--- src/rtl/regfile_pkg.sv ---
`default_nettype none
// +----------------------------------------------------------------------+
// | Module : regfile_pkg                                                 |
// | Brief  : Shared widths and constants for the register file slice.    |
// | Rev    : 1.0                                                         |
// +----------------------------------------------------------------------+
package regfile_pkg;
  localparam int unsigned DATA_W   = 32;
  localparam int unsigned ADDR_W   = 5;
  localparam int unsigned NREGS    = 32;
  localparam int unsigned PEND_W   = 2;
  localparam int unsigned ZERO_REG = 0;
  localparam int unsigned PEND_MAX = 3;
endpackage
`default_nettype wire

--- src/rtl/reg_scoreboard.sv ---
`default_nettype none
// +----------------------------------------------------------------------+
// | Module : reg_scoreboard                                              |
// | Brief  : Per-register pending-write counters with sticky error flag. |
// | Rev    : 1.0                                                         |
// +----------------------------------------------------------------------+
module reg_scoreboard
  import regfile_pkg::*;
(
  input  logic              clk,
  input  logic              rst,
  input  logic              inc_en_i,
  input  logic [ADDR_W-1:0] inc_sel_i,
  input  logic              dec_en_i,
  input  logic [ADDR_W-1:0] dec_sel_i,
  output logic [NREGS-1:0]  pend_ge2_o,
  output logic [NREGS-1:0]  pend_eq1_o,
  output logic              pend_err_o
);

  logic [NREGS-1:0] err_vec;
  logic             pend_err_d;
  logic             pend_err_q;

  for (genvar r = 0; r < NREGS; r++) begin : g_pend
    if (r == ZERO_REG) begin : g_zero
      assign pend_ge2_o[r] = 1'b0;
      assign pend_eq1_o[r] = 1'b0;
      assign err_vec[r]    = 1'b0;
    end else begin : g_cnt
      logic [PEND_W-1:0] pend_d;
      logic [PEND_W-1:0] pend_q;
      logic              inc;
      logic              dec;
      logic              err;

      assign inc = inc_en_i & (inc_sel_i == ADDR_W'(r));
      assign dec = dec_en_i & (dec_sel_i == ADDR_W'(r));

      // Saturate instead of wrapping so a bookkeeping bug never fakes a clear.
      always_comb begin
        pend_d = pend_q;
        err    = 1'b0;
        if (inc && !dec) begin
          if (pend_q == PEND_W'(PEND_MAX)) err = 1'b1;
          else                             pend_d = pend_q + PEND_W'(1);
        end else if (dec && !inc) begin
          if (pend_q == '0) err = 1'b1;
          else              pend_d = pend_q - PEND_W'(1);
        end
      end

      always_ff @(posedge clk or negedge rst) begin
        if (!rst) pend_q <= '0;
        else      pend_q <= pend_d;
      end

      assign pend_ge2_o[r] = (pend_q >= PEND_W'(2));
      assign pend_eq1_o[r] = (pend_q == PEND_W'(1));
      assign err_vec[r]    = err;
    end
  end

  assign pend_err_d = pend_err_q | (|err_vec);

  always_ff @(posedge clk or negedge rst) begin
    if (!rst) pend_err_q <= 1'b0;
    else      pend_err_q <= pend_err_d;
  end

  assign pend_err_o = pend_err_q;

endmodule
`default_nettype wire

--- src/rtl/regfile_scoreboard.sv ---
`default_nettype none
// +----------------------------------------------------------------------+
// | Module : regfile_scoreboard                                          |
// | Brief  : 32x32 register file with writeback bypass and RAW stall.    |
// | Rev    : 1.0                                                         |
// +----------------------------------------------------------------------+
module regfile_scoreboard
  import regfile_pkg::*;
(
  input  logic              clk,
  input  logic              rst,
  input  logic              S3_WriteEnable,
  input  logic [ADDR_W-1:0] S3_WriteSelect,
  input  logic [DATA_W-1:0] ALUOut,
  input  logic [ADDR_W-1:0] S1_ReadSelect1,
  input  logic [ADDR_W-1:0] S1_ReadSelect2,
  input  logic              S1_Use1,
  input  logic              S1_Use2,
  input  logic              S1_Issue,
  input  logic              S1_IssueWE,
  input  logic [ADDR_W-1:0] S1_WriteSelect,
  output logic [DATA_W-1:0] ReadData1,
  output logic [DATA_W-1:0] ReadData2,
  output logic              Stall,
  output logic              PendErr
);

  logic [DATA_W-1:0] regs_q [NREGS];
  logic [NREGS-1:0]  pend_ge2;
  logic [NREGS-1:0]  pend_eq1;
  logic              wr_ok;
  logic              issue_ok;
  logic              byp1;
  logic              byp2;
  logic              haz1;
  logic              haz2;

  assign wr_ok = S3_WriteEnable & (S3_WriteSelect != ADDR_W'(ZERO_REG));

  always_ff @(posedge clk or negedge rst) begin
    if (!rst) begin
      for (int i = 0; i < NREGS; i++) regs_q[i] <= '0;
    end else if (wr_ok) begin
      regs_q[S3_WriteSelect] <= ALUOut;
    end
  end

  assign byp1 = S3_WriteEnable & (S3_WriteSelect == S1_ReadSelect1);
  assign byp2 = S3_WriteEnable & (S3_WriteSelect == S1_ReadSelect2);

  always_comb begin
    ReadData1 = regs_q[S1_ReadSelect1];
    ReadData2 = regs_q[S1_ReadSelect2];
    if (byp1) ReadData1 = ALUOut;
    if (byp2) ReadData2 = ALUOut;
    if (S1_ReadSelect1 == ADDR_W'(ZERO_REG)) ReadData1 = '0;
    if (S1_ReadSelect2 == ADDR_W'(ZERO_REG)) ReadData2 = '0;
  end

  // A single outstanding write is satisfied by the bypass in the cycle it lands.
  assign haz1 = S1_Use1 & (S1_ReadSelect1 != ADDR_W'(ZERO_REG)) &
                (pend_ge2[S1_ReadSelect1] | (pend_eq1[S1_ReadSelect1] & ~byp1));
  assign haz2 = S1_Use2 & (S1_ReadSelect2 != ADDR_W'(ZERO_REG)) &
                (pend_ge2[S1_ReadSelect2] | (pend_eq1[S1_ReadSelect2] & ~byp2));

  assign Stall    = haz1 | haz2;
  assign issue_ok = S1_Issue & S1_IssueWE & ~Stall;

  reg_scoreboard u_sb (
    .clk        (clk),
    .rst        (rst),
    .inc_en_i   (issue_ok),
    .inc_sel_i  (S1_WriteSelect),
    .dec_en_i   (S3_WriteEnable),
    .dec_sel_i  (S3_WriteSelect),
    .pend_ge2_o (pend_ge2),
    .pend_eq1_o (pend_eq1),
    .pend_err_o (PendErr)
  );

endmodule
`default_nettype wire
--- config.mk ---
export PLATFORM = ihp-sg13g2
export DESIGN_NAME = regfile_scoreboard
export DESIGN_NICKNAME = d
export VERILOG_FILES = /design/src/rtl/regfile_pkg.sv /design/src/rtl/reg_scoreboard.sv /design/src/rtl/regfile_scoreboard.sv
export SDC_FILE = /design/constraint.sdc
export NUM_CORES = 2
export LEC_CHECK = 0
export ABC_AREA = 1
export BUFFER_PORTS_ARGS = -buffer_cell sg13g2_buf_2
export CORE_MARGIN = 20
export CORE_UTILIZATION = 45
export DETAILED_ROUTE_END_ITERATION = 8
export MAX_ROUTING_LAYER = Metal4
export SYNTH_ARGS = -nofsm -noshare
export SYNTH_HDL_FRONTEND = slang
export SYNTH_SLANG_ARGS = --single-unit
--- constraint.sdc ---
create_clock -name clk -period 2.36 [get_ports clk]
set_input_delay 0.472 -clock clk [delete_from_list [all_inputs] [get_ports clk]]
set_output_delay 0.472 -clock clk [all_outputs]
set_load 0.005 [all_outputs]
==> impl_metrics.json <==
{
  "vias": 66909,
  "drv_slew": 0,
  "finalWorstSetupSlack_ns": -0.160,
  "dieArea_sq_mm": 0.283,
  "synth_flop_cell": "dfrbpq_1",
  "netlist_area_sq_mm": 0.109,
  "hp-class": "reg2reg",
  "numCtsBuffers": 181,
  "layout_commonest_cell": "o21ai_1",
  "timing.final.crit_share_pct": 107,
  "ys_ff_latch": 1055,
  "overflow": 0,
  "worstSetupPathType": "in2out",
  "synth_cell_types": 32,
  "synth_area_per_cell_sq_um": 14.2,
  "cp-end-kind": "output pin",
  "avgViaCountPerCell": 7.38,
  "final_nets": 9125,
  "start_kind": "input port",
  "cts-hold-fix-buffers": 0,
  "ant_nets": 0,
  "rows": 129,
  "outcome": "finished, violations left",
  "synth_cells": 7655,
  "synth_seq_area_share_pct": 47.5,
  "dp_slack_ns": -0.570,
  "grt_pass1_wl_um": 497000,
  "p_leak_uw": 7.51,
  "relSlewSlack_pct": 82.6,
  "grt_use_metal4_pct": 2.49,
  "io_pins": 125,
  "root_buffer": "buf_16",
  "setup-violations-final": 41,
  "whs_ns": 0.288,
  "path_max_fanout": 8,
  "grt_max_degree": 17,
  "p_total_uw": 55300,
  "multiInputGateArea_sq_mm": 0.0488,
  "max_freq_ghz": 0.397,
  "htree_levels": 5,
  "antenna_found_initial": 2,
  "cts_tree": "built",
  "hpwl_um": 269000,
  "final_cell_mix": "o21ai_1 (1,699), nand2_1 (1,373), buf_1 (1,092)",
  "hold_violations": 0,
  "routed_wl_um": 352000,
  "utilization_pct": 57.3,
  "drtIter0Drc": 6535,
  "metal2_length_um": 155000,
  "arrival_ns": 2.05,
  "synthesis.nets": 7714,
  "io_buffer_count": 124,
  "dieWidth_um": 532,
  "clock_path_buffers": 4,
  "cp.required_ns": 1.89,
  "start_util_pct": 45.4,
  "tapCellCount": 0,
  "p_per_area_mw_per_mm2": 403,
  "grt_pass1_vias": 61988,
  "peakVddDrop_mv": 16.9,
  "wl_per_cell_um": 38.8,
  "setup_tns_ns": -2.26,
  "drc": 0,
  "wl_metal4_um": 40100,
  "ys_warn_count": 1,
  "gp_congestion": 0.688,
  "cts_sinks": 1055,
  "wl_metal3_um": 157000,
  "clkTransAtPathRegs_ns": 0.02,
  "grt.metal3_usage_pct": 24.7,
  "area_growth_pct": 26.1,
  "tightest_slew_ns": 0.436,
  "fill_cells": 12623,
  "drt_pass1_iterations": 5,
  "final.setup_skew_ns": 0.0197,
  "die_h_um": 532,
  "final-seq-area_sq_mm": 0.0517,
  "busiest_layer": "Metal2",
  "globalRoutemetal2Util_pct": 35.3,
  "clk_latency_ns": 0.43,
  "grt_use_total_pct": 21.1,
  "drv_fanout": 1,
  "drive_above_1_share_pct": 15.7,
  "core-area_sq_mm": 0.240,
  "rsz0062_at_grt": "true",
  "post-route-min-period_ns": 2.52,
  "violations": "max-fanout violations, negative setup slack",
  "maxCapViolations": 0
}
==> where the power goes <==
group | internal, uW | switching, uW
Clock | 11400 | 5860
Combinational | 3170 | 4370
Sequential | 28600 | 1840
Total | 43200 | 12100
==> synthesized netlist by cell type (15+ instances only) <==
cell / n / share of area (%)
a221oi_1: 38 / 0.51
a21o_1: 157 / 1.8
buf_4: 17 / 0.23
nand2_1: 1377 / 9.2
nor2b_1: 25 / 0.21
buf_1: 716 / 4.8
nor3_1: 59 / 0.49
buf_8: 21 / 0.45
a22oi_1: 353 / 3.5
inv_1: 431 / 2.2
nand4_1: 61 / 0.61
dfrbpq_1: 1055 / 47
o21ai_1: 1699 / 14
nand3b_1: 21 / 0.24
xnor2_1: 23 / 0.31
a21oi_1: 785 / 6.5
buf_2: 34 / 0.28
nand2_2: 71 / 0.71
nor4_1: 15 / 0.15
nand3_1: 438 / 3.6
nor2_2: 39 / 0.39
nor2_1: 141 / 0.94
==> timing repair <==
item | in CTS | in global routing
setup buffers | 57 | 100
endpoints found under the setup margin | 65 | 70
gates cloned | 0 | 0
pin swaps | 120 | 276
gates resized for setup | 488 | 437
==> stage by stage <==
stage                     cell area, sq um  cells
after floorplan                     109000   7655
after global placement              121000   8755
after detailed placement            121000   8759
after CTS                           133000   8992
after global routing                137000   9070
final                               137000   9070
==> logic make-up (layout without fill, tap and decap cells) <==
family	count (synthesis)	count (layout)	synth area share, %
buffers and inverters	1246	2660	8.51
XOR/XNOR	36	36	0.480
AO/OA/AOI/OAI	3037	3037	26.6
other	0	1	0
AND/OR/NAND/NOR	2281	2281	16.9
flip-flops	1055	1055	47.5
==> layout make-up <==
cell class                 instances  share of cell area (%)
sequential                      1055                    37.7
multi-input combinational       5354                    35.5
antenna                            1                 0.00396
inverter                         447                    1.86
timing repair buffer            2027                    18.8
clock inverter                     1                 0.00396
clock buffer                     185                    6.11
==> critical path, cell delays in order <==
cell and delay [ns]:
buf_16 0.06, nor2_2 0.05, buf_8 0.08, buf_16 0.07
buf_16 0.08, buf_16 0.08, buf_16 0.07, buf_1 0.07
buf_8 0.08, buf_16 0.07, buf_16 0.07, buf_8 0.07
a22oi_1 0.09, nand3_1 0.10, nand3_1 0.06, nand3_1 0.12
a21oi_2 0.15, a21oi_2 0.08, buf_2 0.09
==> worst paths after layout <==
| kind | startpoint | to | cells past startpoint | slack (ns) |
|---|---|---|---|---|
| worst max register to register | u_sb.g_pend[4].g_cnt.pend_q[1] | u_sb.g_pend[16].g_cnt.pend_q[1] | 19 | 0.18 |
| max in group asynchronous | rst | regs_q[912] | 6 | 1.00 |
| min in group asynchronous | rst | u_sb.g_pend[6].g_cnt.pend_q[0] | 2 | 0.60 |
| worst min register to register | regs_q[910] | regs_q[910] | 2 | 0.29 |
| worst min-delay path | regs_q[910] | regs_q[910] | 2 | 0.29 |
| worst max-delay path | S1_ReadSelect1[0] | ReadData1[16] | 19 | -0.16 |
==> state kept, by name, summed over array words and instances (netlist names) <==
register,cells
regs_q,992
u_sb.g_pend.g_cnt.pend_q,62
u_sb.pend_err_o,1
==> per-layer routing <==
metal   share of wire (%)  up-vias
Metal1                  -    30113
Metal2                 44    32193
Metal3                 45     4603
Metal4                 11        0
Metal5                  0        -
Note: power is estimated with default switching activity, not from simulation.
